This run uses the ASAP7 PDK with modified .lib files. The gates' delay, capacitance and power values were changed, so the results differ from those of the original ASAP7. The other PDK files (.lef, .gds, wire RC) are unchanged.

$ cat src/rtl/ssd_scan_ctrl.sv
// Scan controller for the stereo disparity engine: walks (row, col, disp) across one
// frame with a VSYNC start-up window and an idle gap ahead of every row.
module ssd_scan_ctrl #(
  parameter int WIDTH          = 768,
  parameter int HEIGHT         = 512,
  parameter int MAX_DISP       = 16,
  parameter int START_UP_DELAY = 100,
  parameter int HSYNC_DELAY    = 160,
  localparam int ROW_W  = (HEIGHT   > 1) ? $clog2(HEIGHT)   : 1,
  localparam int COL_W  = (WIDTH    > 1) ? $clog2(WIDTH)    : 1,
  localparam int DISP_W = (MAX_DISP > 1) ? $clog2(MAX_DISP) : 1
) (
  input  logic              HCLK,
  input  logic              HRESET,
  input  logic              start,
  input  logic              stall,
  output logic              VSYNC,
  output logic              HSYNC,
  output logic [ROW_W-1:0]  row,
  output logic [COL_W-1:0]  col,
  output logic [DISP_W-1:0] disp,
  output logic              pix_valid,
  output logic              disp_first,
  output logic              disp_last,
  output logic              busy,
  output logic              ctrl_done
);

  localparam int DLY_MAX = (START_UP_DELAY > HSYNC_DELAY) ? START_UP_DELAY : HSYNC_DELAY;
  localparam int DLY_W   = (DLY_MAX > 1) ? $clog2(DLY_MAX + 1) : 1;

  localparam logic [ROW_W-1:0]  ROW_LAST  = ROW_W'(HEIGHT - 1);
  localparam logic [COL_W-1:0]  COL_LAST  = COL_W'(WIDTH - 1);
  localparam logic [DISP_W-1:0] DISP_LAST = DISP_W'(MAX_DISP - 1);
  // Counter runs down to zero, so a window of N cycles loads N-1 (delays assumed >= 1).
  localparam logic [DLY_W-1:0]  VS_LOAD   = DLY_W'(START_UP_DELAY - 1);
  localparam logic [DLY_W-1:0]  HG_LOAD   = DLY_W'(HSYNC_DELAY - 1);

  typedef enum logic [2:0] {S_IDLE, S_VSYNC, S_HGAP, S_DATA, S_DONE} state_t;

  state_t           state, state_nxt;
  logic [DLY_W-1:0] dly_cnt;
  logic             dly_zero, disp_end, col_end, row_end, advance;

  assign dly_zero = (dly_cnt == '0);
  assign disp_end = (disp == DISP_LAST);
  assign col_end  = (col  == COL_LAST);
  assign row_end  = (row  == ROW_LAST);
  assign advance  = (state == S_DATA) && !stall;

  always_comb begin
    state_nxt = state;
    case (state)
      S_IDLE:  if (start)    state_nxt = S_VSYNC;
      S_VSYNC: if (dly_zero) state_nxt = S_HGAP;
      S_HGAP:  if (dly_zero) state_nxt = S_DATA;
      S_DATA:  if (advance && disp_end && col_end)
                 state_nxt = row_end ? S_DONE : S_HGAP;
      S_DONE:  state_nxt = S_IDLE;
      default: state_nxt = S_IDLE;
    endcase
  end

  always_ff @(posedge HCLK or posedge HRESET) begin
    if (HRESET) begin
      state   <= S_IDLE;
      dly_cnt <= '0;
      row     <= '0;
      col     <= '0;
      disp    <= '0;
    end else begin
      state <= state_nxt;
      if (state_nxt != state) begin
        case (state_nxt)
          S_VSYNC: dly_cnt <= VS_LOAD;
          S_HGAP:  dly_cnt <= HG_LOAD;
          default: dly_cnt <= '0;
        endcase
      end else if (!dly_zero) begin
        dly_cnt <= dly_cnt - 1'b1;
      end
      // Last tuple of the frame wraps all three indices, so DONE/IDLE see zeros.
      if (advance) begin
        if (disp_end) begin
          disp <= '0;
          if (col_end) begin
            col <= '0;
            row <= row_end ? '0 : row + 1'b1;
          end else begin
            col <= col + 1'b1;
          end
        end else begin
          disp <= disp + 1'b1;
        end
      end
    end
  end

  assign VSYNC      = (state == S_VSYNC);
  assign pix_valid  = advance;
  assign HSYNC      = advance;
  assign disp_first = advance && (disp == '0);
  assign disp_last  = advance && disp_end;
  assign busy       = (state != S_IDLE);
  assign ctrl_done  = (state == S_DONE);

endmodule

$ cat config.mk
export PLATFORM = asap7
export DESIGN_NAME = ssd_scan_ctrl
export DESIGN_NICKNAME = d
export VERILOG_FILES = /design/src/rtl/ssd_scan_ctrl.sv
export SDC_FILE = /design/constraint.sdc
export NUM_CORES = 1
export LEC_CHECK = 0
export ABC_AREA = 1
export ABC_CLOCK_PERIOD_IN_PS = 310
export BC_NLDM_LIB_FILES = /design/modified/asap7sc7p5t_AO_RVT_FF_nldm_211120.lib /design/modified/asap7sc7p5t_INVBUF_RVT_FF_nldm_220122.lib /design/modified/asap7sc7p5t_OA_RVT_FF_nldm_211120.lib /design/modified/asap7sc7p5t_SIMPLE_RVT_FF_nldm_211120.lib /design/modified/asap7sc7p5t_SEQ_RVT_FF_nldm_220123.lib
export BUFFER_PORTS_ARGS = -buffer_cell BUFx4_ASAP7_75t_R
export CORE_UTILIZATION = 57
export CORNER = BC
export DETAILED_ROUTE_END_ITERATION = 8
export PLACE_DENSITY = 0.81
export SKIP_CTS_REPAIR_TIMING = 1
export SLEW_MARGIN = 20
export SYNTH_ARGS = -nofsm -noshare
export SYNTH_HDL_FRONTEND = slang
export SYNTH_SLANG_ARGS = --single-unit
$ cat constraint.sdc
# times in ps, capacitances in fF
create_clock -name HCLK -period 310 [get_ports HCLK]
set_clock_uncertainty 20 [all_clocks]
set_input_delay 62 -clock HCLK [delete_from_list [all_inputs] [get_ports HCLK]]
set_output_delay 62 -clock HCLK [all_outputs]
set_load 10 [all_outputs]
$ cat asap7_excerpts/config.mk
# Some lines of asap7/config.mk
# The design's config.mk overrides what is set with ?=.
export DONT_USE_CELLS          = *x1p*_ASAP7* *xp*_ASAP7*
export DONT_USE_CELLS          += SDF* ICG*
export IO_PLACER_H             ?= M4
export IO_PLACER_V             ?= M5
export MIN_ROUTING_LAYER       ?= M2
export MIN_CLK_ROUTING_LAYER   ?= M4
export MAX_ROUTING_LAYER       ?= M7
$ cat asap7_excerpts/tech.lef
# Some lines of asap7/lef/asap7_tech_1x_201209.lef
LAYER M2
  TYPE ROUTING ;
  DIRECTION HORIZONTAL ;
  WIDTH 0.018 ;
  PITCH 0.045 0.036 ;
END M2
LAYER M3
  TYPE ROUTING ;
  DIRECTION VERTICAL ;
  PITCH 0.036 ;
  WIDTH 0.018 ;
END M3
LAYER M4
  TYPE ROUTING ;
  DIRECTION HORIZONTAL ;
  PITCH 0.048 ;
  WIDTH 0.024 ;
END M4
LAYER M5
  TYPE ROUTING ;
  DIRECTION VERTICAL ;
  PITCH 0.048 ;
  WIDTH 0.024 ;
END M5
LAYER M6
  TYPE ROUTING ;
  DIRECTION HORIZONTAL ;
  PITCH 0.064 ;
  WIDTH 0.032 ;
END M6
LAYER M7
  TYPE ROUTING ;
  DIRECTION VERTICAL ;
  PITCH 0.064 ;
  WIDTH 0.032 ;
  TYPE ROUTING ;
  DIRECTION VERTICAL ;
END M7
# Some lines of asap7/lef/asap7sc7p5t_28_R_1x_220121a.lef
SITE asap7sc7p5t
  CLASS CORE ;
  SIZE 0.054 BY 0.270 ;
END asap7sc7p5t
$ cat asap7_excerpts/setRC.tcl
# Some lines of asap7/setRC.tcl
# Resistance in kohm and capacitance in fF, per um of wire. Final timing uses extracted values instead.
set_layer_rc -layer M2 -resistance 4.62311E-02 -capacitance 1.84542E-01
set_layer_rc -layer M3 -resistance 3.63251E-02 -capacitance 1.53955E-01
set_layer_rc -layer M4 -resistance 2.03083E-02 -capacitance 1.89434E-01
set_layer_rc -layer M5 -resistance 1.93005E-02 -capacitance 1.71593E-01
set_layer_rc -layer M6 -resistance 1.18619E-02 -capacitance 1.76146E-01
set_layer_rc -layer M7 -resistance 1.25311E-02 -capacitance 1.47030E-01
set_wire_rc -signal -resistance 3.23151E-02 -capacitance 1.73323E-01
set_wire_rc -clock -resistance 5.13971E-02 -capacitance 1.44549E-01
$ cat asap7_excerpts/modified/cells.lib
/* modified .lib (not the original values) */
/* Excerpt of the modified library that the flow read. Cells: for some kinds of gate, the type with
   the most total area after synthesis. Some cells of the worst setup path after synthesis are
   included. Some of that path's arcs have their delay table, with only the index points near the
   path's slews and loads. Further tables are examples, with their first few index points only.
   Units and nominal conditions, the same in each file, are given once. Everything else is left out.
   */
/* /design/modified/asap7sc7p5t_AO_RVT_FF_nldm_211120.lib (modified) */
library (asap7sc7p5t_AO_RVT_FF_nldm_211120) {
  delay_model : table_lookup;
  capacitive_load_unit (1,ff);
  leakage_power_unit : "1pW";
  time_unit : "1ps";
  voltage_unit : "1V";
  nom_voltage : 0.77;
  lu_table_template (delay_template_7x7_x1) {
    variable_1 : input_net_transition;
    variable_2 : total_output_net_capacitance;
  }
  cell (AOI21x1_ASAP7_75t_R) {
    area : 0.11664;
    leakage_power () {
      value : 84.0243;
    }
    pin (Y) {
      direction : output;
      function : "(!A1 * !B) + (!A2 * !B)";
      timing () {
        related_pin : "A2";
        timing_sense : negative_unate;
        timing_type : combinational;
        cell_fall (delay_template_7x7_x1) {
          index_1 ("5, 10, 20, 40");
          index_2 ("0.72, 1.44, 2.88");
          values ( \
            "6.76844, 8.44236, 11.7076", \
            "7.76063, 9.53406, 12.8271", \
            "9.24784, 11.2525, 14.9048", \
            "11.2309, 13.7549, 18.0015" \
          );
        }
      }
    }
    pin (A1) {
      direction : input;
      capacitance : 1.07862;
    }
    pin (A2) {
      direction : input;
      capacitance : 0.9481;
    }
    pin (B) {
      direction : input;
      capacitance : 1.08021;
    }
  }
}
/* /design/modified/asap7sc7p5t_INVBUF_RVT_FF_nldm_220122.lib (modified) */
library (asap7sc7p5t_INVBUF_RVT_FF_nldm_211120) {
  lu_table_template (delay_template_7x7_x1) {
    variable_1 : input_net_transition;
    variable_2 : total_output_net_capacitance;
  }
  cell (BUFx6f_ASAP7_75t_R) {
    area : 0.1458;
    leakage_power () {
      value : 260.93;
    }
    pin (Y) {
      direction : output;
      function : "A";
      timing () {
        related_pin : "A";
        timing_sense : positive_unate;
        timing_type : combinational;
        cell_rise (delay_template_7x7_x1) {
          index_1 ("5, 10, 20");
          index_2 ("2.88, 5.76");
          values ( \
            "10.1734, 11.7193", \
            "11.6072, 13.1452", \
            "13.9143, 15.4701" \
          );
        }
      }
    }
    pin (A) {
      direction : input;
      capacitance : 1.02653;
    }
  }
  cell (INVx1_ASAP7_75t_R) {
    area : 0.04374;
    leakage_power () {
      value : 46.9673;
    }
    pin (Y) {
      direction : output;
      function : "!A";
      timing () {
        related_pin : "A";
        timing_sense : negative_unate;
        timing_type : combinational;
        cell_rise (delay_template_7x7_x1) {
          index_1 ("40, 80");
          index_2 ("2.88, 5.76, 11.52");
          values ( \
            "23.7992, 33.9755, 50.9276", \
            "32.0357, 45.7357, 66.2598" \
          );
        }
      }
    }
    pin (A) {
      direction : input;
      capacitance : 0.581159;
    }
  }
}
/* /design/modified/asap7sc7p5t_OA_RVT_FF_nldm_211120.lib (modified) */
library (asap7sc7p5t_OA_RVT_FF_nldm_211120) {
  lu_table_template (delay_template_7x7_x1) {
    variable_1 : input_net_transition;
    variable_2 : total_output_net_capacitance;
  }
  cell (OAI21x1_ASAP7_75t_R) {
    area : 0.11664;
    leakage_power () {
      value : 172.16;
    }
    pin (Y) {
      direction : output;
      function : "(!A1 * !A2) + (!B)";
      timing () {
        related_pin : "A2";
        timing_sense : negative_unate;
        timing_type : combinational;
        cell_rise (delay_template_7x7_x1) {
          index_1 ("20, 40, 80");
          index_2 ("1.44, 2.88, 5.76, 11.52");
          values ( \
            "13.6936, 17.9854, 25.8804, 41.527", \
            "17.041, 22.0136, 30.8096, 46.5005", \
            "21.9544, 28.0895, 38.6255, 56.627" \
          );
        }
      }
    }
    pin (A1) {
      direction : input;
      capacitance : 1.31356;
    }
    pin (A2) {
      direction : input;
      capacitance : 1.14366;
    }
    pin (B) {
      direction : input;
      capacitance : 1.46162;
    }
  }
}
/* /design/modified/asap7sc7p5t_SIMPLE_RVT_FF_nldm_211120.lib (modified) */
library (asap7sc7p5t_SIMPLE_RVT_FF_nldm_250407) {
  lu_table_template (delay_template_7x7) {
    variable_1 : input_net_transition;
    variable_2 : total_output_net_capacitance;
  }
  power_lut_template (power_template_7x7) {
    variable_1 : input_transition_time;
    variable_2 : total_output_net_capacitance;
  }
  cell (AND2x2_ASAP7_75t_R) {
    area : 0.08748;
    pin (Y) {
      direction : output;
      function : "(A * B)";
      timing () {
        related_pin : "A";
        timing_sense : positive_unate;
        timing_type : combinational;
        cell_rise (delay_template_7x7) {
          index_1 ("40, 80");
          index_2 ("1.44, 2.88, 5.76");
          values ( \
            "16.1159, 18.1984, 21.7739", \
            "18.8608, 21.0106, 24.6379" \
          );
        }
      }
    }
    pin (A) {
      direction : input;
      capacitance : 0.469387;
    }
    pin (B) {
      direction : input;
      capacitance : 0.478919;
    }
  }
  cell (AND3x1_ASAP7_75t_R) {
    area : 0.08748;
    cell_leakage_power : 100.592;
    leakage_power () {
      value : 100.592;
    }
    pin (Y) {
      direction : output;
      function : "(A * B * C)";
      internal_power () {
        related_pin : "C";
        rise_power (power_template_7x7) {
          index_1 ("5, 10");
          index_2 ("0.72, 1.44, 2.88");
          values ( \
            "0.449035, 0.461229, 0.475944", \
            "0.435794, 0.447857, 0.462618" \
          );
        }
      }
    }
    pin (A) {
      direction : input;
      capacitance : 0.542257;
    }
    pin (B) {
      direction : input;
      capacitance : 0.508331;
    }
    pin (C) {
      direction : input;
      capacitance : 0.535696;
    }
  }
  cell (NAND2x2_ASAP7_75t_R) {
    area : 0.1458;
    cell_leakage_power : 178.177;
    leakage_power () {
      value : 178.177;
    }
    pin (Y) {
      direction : output;
      function : "(!A) + (!B)";
      timing () {
        related_pin : "B";
        timing_sense : negative_unate;
        timing_type : combinational;
        cell_fall (delay_template_7x7) {
          index_1 ("5, 10, 20, 40, 80");
          index_2 ("2.88, 5.76, 11.52");
          values ( \
            "8.89782, 12.8309, 20.5845", \
            "10.8078, 14.8153, 22.5877", \
            "13.3423, 18.459, 26.6354", \
            "16.4083, 23.2057, 33.7366", \
            "19.6522, 28.7742, 42.8007" \
          );
        }
      }
    }
    pin (A) {
      direction : input;
      capacitance : 2.12008;
    }
    pin (B) {
      direction : input;
      capacitance : 2.24398;
    }
  }
  cell (NOR2x1_ASAP7_75t_R) {
    area : 0.08748;
    cell_leakage_power : 86.6998;
    leakage_power () {
      value : 86.6998;
    }
    pin (Y) {
      direction : output;
      function : "(!A * !B)";
      timing () {
        related_pin : "A";
        timing_sense : negative_unate;
        timing_type : combinational;
        cell_rise (delay_template_7x7) {
          index_1 ("5, 10, 20");
          index_2 ("0.72, 1.44");
          values ( \
            "8.03138, 10.2675", \
            "9.47399, 11.7814", \
            "11.3325, 14.0836" \
          );
        }
      }
    }
    pin (A) {
      direction : input;
      capacitance : 1.13302;
    }
    pin (B) {
      direction : input;
      capacitance : 1.14836;
    }
  }
  cell (TIEHIx1_ASAP7_75t_R) {
    area : 0.04374;
    cell_leakage_power : 1.55672;
    leakage_power () {
      value : 1.55672;
    }
    pin (H) {
      direction : output;
      function : "1";
    }
  }
  cell (XOR2x2_ASAP7_75t_R) {
    area : 0.16038;
    cell_leakage_power : 246.043;
    leakage_power () {
      value : 246.043;
    }
    pin (Y) {
      direction : output;
      function : "(A * !B) + (!A * B)";
      timing () {
        related_pin : "A";
        timing_sense : non_unate;
        timing_type : combinational;
        cell_rise (delay_template_7x7) {
          index_1 ("5, 10, 20");
          index_2 ("1.44, 2.88");
          values ( \
            "18.3073, 20.3562", \
            "19.4702, 21.5224", \
            "21.4927, 23.5466" \
          );
        }
      }
      internal_power () {
        related_pin : "B";
        rise_power (power_template_7x7) {
          index_1 ("5, 10");
          index_2 ("1.44, 2.88, 5.76");
          values ( \
            "2.19221, 2.2151, 2.25288", \
            "2.17145, 2.19897, 2.22887" \
          );
        }
      }
    }
    pin (A) {
      direction : input;
      capacitance : 0.926118;
    }
    pin (B) {
      direction : input;
      capacitance : 1.00602;
    }
  }
}
/* /design/modified/asap7sc7p5t_SEQ_RVT_FF_nldm_220123.lib (modified) */
library (asap7sc7p5t_SEQ_RVT_FF_nldm_220123) {
  lu_table_template (delay_template_7x7) {
    variable_1 : input_net_transition;
    variable_2 : total_output_net_capacitance;
  }
  power_lut_template (passive_power_template_7x1) {
    variable_1 : input_transition_time;
  }
  cell (DFFASRHQNx1_ASAP7_75t_R) {
    area : 0.37908;
    leakage_power () {
      value : 205.925;
    }
    pin (QN) {
      direction : output;
      function : "IQN";
      timing () {
        related_pin : "CLK";
        timing_sense : non_unate;
        timing_type : rising_edge;
        cell_fall (delay_template_7x7) {
          index_1 ("5, 10");
          index_2 ("2.88, 5.76");
          values ( \
            "60.316, 72.743", \
            "62.2999, 74.7231" \
          );
        }
      }
    }
    pin (CLK) {
      direction : input;
      capacitance : 0.392459;
      internal_power () {
        when : "(!D * !RESETN * !SETN * !QN)";
        rise_power (passive_power_template_7x1) {
          index_1 ("5, 10, 20");
          values ( \
            "0.61548, 0.606574, 0.597948" \
          );
        }
      }
    }
    pin (D) {
      direction : input;
      capacitance : 0.486275;
    }
    pin (RESETN) {
      direction : input;
      capacitance : 0.626269;
    }
    pin (SETN) {
      direction : input;
      capacitance : 0.908279;
    }
    ff (IQN,IQNN) {
      clear : "!SETN";
      clocked_on : "CLK";
      next_state : "!D";
      preset : "!RESETN";
    }
  }
}
Results with the modified .lib:
=== Word-level counts from Yosys, hierarchy flattened ===
Index checks and enable logic that the tools add are counted.

* Add/sub/neg operators: 4
* Multipliers: 0
* Div/mod/pow operators: 0
* Order comparisons: 0
* Equal/unequal tests: 11
* Shifts and indexed selects: 0
* Multiplexer cells: 12
* Bitwise operators: 0
* Reduce and logical (&&, ||, !) cells: 11

{| class="wikitable"
|+ Operator list
! operator !! count
|-
| two-way mux 8 bit || 2
|-
| case mux 8 bit (2 select lines) || 1
|-
| two-way mux 3 bit || 5
|-
| case mux 3 bit (4 select lines) || 1
|-
| adder 10 x 1 -> 10 bit, second input constant || 1
|-
| == test 10 bit, second input constant || 1
|-
| two-way mux 10 bit || 1
|-
| adder 9 x 1 -> 9 bit, second input constant || 1
|-
| == test 3 x 2 -> 1 bit, second input constant || 3
|-
| == test 9 bit, second input constant || 1
|-
| two-way mux 9 bit || 1
|-
| logical NOT 8 bit || 1
|-
| subtractor 8 x 1 -> 8 bit, second input constant || 1
|-
| == test 3 x 1 -> 1 bit, second input constant || 2
|-
| adder 4 x 1 -> 4 bit, second input constant || 1
|-
| == test 4 bit, second input constant || 1
|-
| logical AND 1 bit || 4
|-
| logical NOT 4 bit || 1
|-
| two-way mux 4 bit || 1
|-
| == test 3 bit, second input constant || 1
|-
| logical NOT 3 bit || 1
|-
| inequality test 3 bit || 1
|-
| AND reduction 3 bit || 1
|-
| nonzero test 3 bit || 1
|-
| 3 further kinds || 3
|}

* Flip-flop bits (word level): 34
* Latch bits: 0
* Bits in writable memories: 0
* ROM bits: 0
* Input bits: 4
* Output and inout port bits: 30
* Word-level logic and storage cells: 43
* Memories kept: 0

=== Logic depth before layout (Yosys ltp) ===
* Depth in word-level cells: 9
* Mapped depth: 13
* Gate-level depth less buffers: 10

=== Worst setup path before layout ===
OpenSTA, ideal clock, no wires.

* Path type: flip-flop to flip-flop
* Start: register col[9]
* End: register dly_cnt[7]
* Library setup time: 19.9 ps
* Data arrival time: 232.8 ps
* Required time: 270.1 ps
* Path slack: 37.3 ps
* Stages on the path, launching flop included: 10
* Buffers on the path: 0
* Clock period less this slack: 272.7 ps
* Path through: DFFASRHQNx1 INVx1 AND2x2 AND3x1 AOI21x1 INVx2 NAND2x2 OAI21x1 NAND2x2 OAI21x1

* Longest elaborated chain between the ends: 7
* Elaborated cells between the ends (all ways): 10
* Classes of those cells: 5 x eq/ne; 4 x mux; 1 x reduce/logical

{| class="wikitable"
|+ Ends and longest elaborated chain
! item !! line !! source
|-
| start: declaration || 20 || <nowiki>output logic [COL_W-1:0] col,</nowiki>
|-
| start signal: assignment || 90 || <nowiki>col <= col + 1'b1;</nowiki>
|-
| == test 10 bit * || 47 || <nowiki>assign col_end = (col == COL_LAST);</nowiki>
|-
| logical AND 1 bit * || 57 || <nowiki>S_DATA: if (advance && disp_end && col_end)</nowiki>
|-
| two-way mux 3 bit * || 57 ||
|-
| case mux 3 bit (4 select lines) * || 53 || <nowiki>case (state)</nowiki>
|-
| named net state_nxt[0] || 41 || <nowiki>state_t state, state_nxt;</nowiki>
|-
| == test 3 x 2 -> 1 bit / == test 3 x 1 -> 1 bit (equally long branches) || 74 || <nowiki>case (state_nxt)</nowiki>
|-
| case mux 8 bit (2 select lines) || 74 ||
|-
| two-way mux 8 bit || 73 || <nowiki>if (state_nxt != state) begin</nowiki>
|-
| end signal: assignment || 80 || <nowiki>dly_cnt <= dly_cnt - 1'b1;</nowiki>
|-
| end: declaration || 42 || <nowiki>logic [DLY_W-1:0] dly_cnt;</nowiki>
|}

The timed path passes the listed nets; every way through them passes the cells marked *.
A chain may end at the register's enable or synchronous reset.

=== Final worst setup path ===
* Start: register state[0]
* End: output port disp_first

* Longest elaborated chain between the ends: 3

{| class="wikitable"
|+ Ends and longest elaborated chain
! item !! line !! source
|-
| start: declaration || 41 ||
|-
| start signal: assignment || 72 || <nowiki>state <= state_nxt;</nowiki>
|-
| == test 3 x 2 -> 1 bit || 49 || <nowiki>assign advance = (state == S_DATA) && !stall;</nowiki>
|-
| logical AND 1 bit || 49 ||
|-
| logical AND 1 bit || 102 || <nowiki>assign disp_first = advance && (disp == '0);</nowiki>
|-
| end: declaration || 23 || <nowiki>output logic disp_first,</nowiki>
|}

No other way between the ends.

=== The excerpt's cells in the synthesized netlist ===
{| class="wikitable"
|+ Cells by type
! library cell !! count !! area (um^2)
|-
| DFFASRHQNx1 || 34 || 12.889
|-
| AND3x1 || 32 || 2.799
|-
| XOR2x2 || 16 || 2.566
|-
| INVx1 || 46 || 2.012
|-
| AND2x2 || 20 || 1.750
|-
| AOI21x1 || 14 || 1.633
|-
| NOR2x1 || 14 || 1.225
|-
| OAI21x1 || 9 || 1.050
|-
| BUFx6f || 3 || 0.437
|-
| NAND2x2 || 2 || 0.292
|-
| TIEHIx1 || 1 || 0.044
|-
| types not in the excerpt (15) || 25 || 2.960
|-
| total || 216 || 29.656
|}

=== Slew, load and delay along the worst setup path after synthesis ===
OpenSTA, ideal clock, no wires.

* Path type: flip-flop to flip-flop
* Launch clock arrival: 0.0 ps

{| class="wikitable"
|+ Arc by arc
! library cell !! pins !! transitions !! input transition (ps) !! output load (fF) !! cell delay (ps) !! arrival at the output (ps)
|-
| DFFASRHQNx1 || CLK -> QN || rise -> fall || 0.0 || 3.86 || 62.5 || 62.5
|-
| INVx1 || A -> Y || fall -> rise || 40.6 || 10.47 || 48.1 || 110.6
|-
| AND2x2 || A -> Y || rise -> rise || 74.5 || 0.54 || 17.1 || 127.7
|-
| AND3x1 || C -> Y || rise -> rise || 5.9 || 1.92 || 17.3 || 145.0
|-
| AOI21x1 || A2 -> Y || rise -> fall || 12.9 || 1.12 || 9.2 || 154.2
|-
| INVx2 || A -> Y || fall -> rise || 12.1 || 2.78 || 9.9 || 164.2
|-
| NAND2x2 || B -> Y || rise -> fall || 12.4 || 5.12 || 14.7 || 178.9
|-
| OAI21x1 || A2 -> Y || fall -> rise || 20.9 || 4.64 || 23.0 || 201.9
|-
| NAND2x2 || B -> Y || rise -> fall || 35.8 || 5.85 || 22.4 || 224.3
|-
| OAI21x1 || B -> Y || fall -> rise || 29.7 || 0.49 || 8.5 || 232.8
|}

* Data arrival time: 232.8 ps
* Required time: 270.1 ps
* Path slack: 37.3 ps

Results with the modified .lib:
==> results.sh <==
export IMPL_r2r_start="dly_cnt[0]"
export IMPL_dieArea_um2=84.9
export IMPL_p_switching_mw=0.0531
export IMPL_cp_required_ps=228
export IMPL_yosysTopAreaCell="DFFASRHQNx1"
export IMPL_reg2reg_depth=9
export IMPL_dp_cells=332
export IMPL_p_leak_nw=28.7
export IMPL_arrival_ps=195
export IMPL_rsz0062_at_grt="no"
export IMPL_vdd_drop_max_mv=1.94
export IMPL_cpPeakStageDelay_ps=75
export IMPL_fin_crit_ps=277
export IMPL_num_rows=26
export IMPL_finalSetupTns_ps=0
export IMPL_clock_sinks=34
export IMPL_path_depth=4
export IMPL_maxCapViolCount=0
export IMPL_vias=1926
export IMPL_cpMaxStageDelayCell="DFFASRHQNx1"
export IMPL_pre_cts_ws_ps=47.0
export IMPL_netlist_area_um2=29.7
export IMPL_synth_distinct_cells=26
export IMPL_timing_hold_ws_ps=26.4
export IMPL_fin_area_um2=36.1
export IMPL_hold_viol_final=0
export IMPL_synth_seq_area_share_pct=43.5
export IMPL_clkSlewWorstSetupHoldPaths_ps=19
export IMPL_r2r_slack_ps=47
export IMPL_die_y_um=9.21
export IMPL_layout_commonest_cell="INVx1"
export IMPL_yosysWarningCount=1
export IMPL_p_total_mw=0.312
export IMPL_core_area_um2=50.4
export IMPL_htree_levels=2
export IMPL_ios=34
export IMPL_crit_chain="INVx5, AND4x2, AND5x1, BUFx4"
export IMPL_drive_gt1_share_pct=33.7
export IMPL_synth_top_cell_area_share_pct=43.5
export IMPL_stdcell_count=340
export IMPL_drt_wl_total_um=480
export IMPL_setup_viol_count_final=0
export IMPL_cp_top_family="flip-flops"
export IMPL_synth_ff_type="DFFASRHQNx1"
export IMPL_slew_headroom_pct=82.5
export IMPL_critPathLaunch="state[0]"
export IMPL_power_density_mw_per_mm2=8660
export IMPL_critical_path_class="reg -> out"
export IMPL_remaining_drc_errors=0
export IMPL_mostFrequentLayoutCells="INVx1 (46), DFFASRHQNx1 (34), TIEHIx1 (34)"
export IMPL_clkPwrFrac_pct=34.9
export IMPL_wl_per_cell_um=1.41
export IMPL_seq_power_share_pct=62.1
export IMPL_p_comb_share_pct=3.0
export IMPL_post_route_period_util_pct=89.3
export IMPL_cts_buffers=5
export IMPL_cp_max_fo=7
export IMPL_timing_final_ws_setup_ps=33.1
export IMPL_min_path_type="in -> async"
export IMPL_utilization_pct=71.5
export IMPL_grt_usage_pct=7.34
export IMPL_routed_via_density=5.66
export IMPL_route_m3_wl_um=240
export IMPL_cts_tree="built"
export IMPL_setup_worst_path_end="disp_first"
export IMPL_drv_slew=0
export IMPL_cts_root_buffer_cell="BUFx2"
export IMPL_clk_path_buf_depth=2
export IMPL_dp_hpwl_um=386
export IMPL_synthToLayoutAreaGrowth_pct=21.6
export IMPL_wl_m2_um=178
export IMPL_async_flop_share_pct=100
export IMPL_initial_core_util_pct=58.8
export IMPL_status="complete, no violations"
export IMPL_die_x_um=9.21
export IMPL_crit_path_end_kind="output pin"
export IMPL_grt_overflow_total=0
export IMPL_grt_pass1_wl_um=799
export IMPL_synth_area_per_cell_um2=0.137
export IMPL_gp_congestion=0.547
export IMPL_ant_nets=0
export IMPL_startpoint_type="flip-flop"
export IMPL_grt_max_degree=35
export IMPL_diodes=0
export IMPL_reg2reg_to="dly_cnt[7]"
export IMPL_drt_iter0_drc=43
export IMPL_ys_seq_elements=34
export IMPL_fmax_mhz=3610
export IMPL_intPower_mw=0.259
export IMPL_nNetsFinal=291
export IMPL_insertion_delay_ps=32
export IMPL_grt_pass1_vias=1815
export IMPL_io_buffer_count=33
export IMPL_worstMarginPinSlew_ps=56.1
export IMPL_syn_inst=216
export IMPL_dr_wl_m4_um=44
export IMPL_path_buf_inv=2
export IMPL_ys_top_cells_by_area="DFFASRHQNx1 (43%), AND3x1 (9.4%), XOR2x2 (8.7%)"
export IMPL_switching_share_pct=17.0
export IMPL_post_dp_cell_area_um2=35.5
export IMPL_first_pass_iters=2
## worst reg2reg max path: cells and delay by family (launching register included)
kind / cells / stage delay, ps
DFF: 1 / 65
AOI/OAI and AO/OA: 3 / 53
and+or+nand+nor: 6 / 121
## cell families (layout without fill, tap and decap cells)
group                     after synthesis  count (layout)  share of synthesized area [%]
buffers and inverters                  55              94                           10.4
and+or+nand+nor                        77              77                           24.4
xor gates and xnor gates               19              19                           10.3
DFF                                    34              34                           43.5
AOI/OAI and AO/OA                      30              30                           11.3
other                                   1              34                          0.147
## synth_stat cells, types with 3 or more instances
cell and count:
BUFx6f 3, DFFASRHQNx1 34, AO21x1 4, AND3x1 32, OA21x2 3, XNOR2x2 3, OAI21x1 9, INVx1 46
NOR2x1 14, AOI21x1 14, XOR2x2 16, AND2x2 20
## worst min path at each step
stage                     cells after the start  slack (ps)    from      to
after floorplan                               1          31  col[8]  col[8]
after global placement                        1          35  col[8]  col[8]
after detailed placement                      1          35  col[8]  col[8]
after CTS                                     3          26  HRESET  col[7]
after global routing                          3          26  HRESET  row[1]
final                                         3          26  HRESET  row[3]
## cell type report
class	instances	area [um^2]
Multi-Input combinational cell	126	13.6
Inverter	50	2.32
Fill cell	291	14.4
Clock inverter	1	0.0729
Sequential cell	34	12.9
Timing Repair Buffer	36	3.63
Clock buffer	7	0.510
Tie cell	34	1.49
Tap cell	52	1.52
## metal layers
metal	track usage, %	up-vias	part of all wire (%)
M1	-	772	-
M4	3.42	23	9.2
M5	2.53	0	3.3
M6	0	0	0
M3	14.9	92	50
M2	15.0	1039	37
M7	0	-	0
## registers in the layout, indices dropped and copies added (netlist names)
| register | count |
|---|---|
| row | 9 |
| dly_cnt | 8 |
| state | 3 |
| col | 10 |
| disp | 4 |
## power by group through the flow
stage | Combinational, mW | Sequential (mW) | Clock (mW)
after floorplan | 0.00532 | 0.200 | 0
after global placement | 0.00906 | 0.200 | 0
after detailed placement | 0.00912 | 0.200 | 0
after CTS | 0.00912 | 0.194 | 0.110
after global routing | 0.00989 | 0.194 | 0.114
final | 0.00924 | 0.194 | 0.109
No activity file was read; power rests on OpenSTA's default activity.
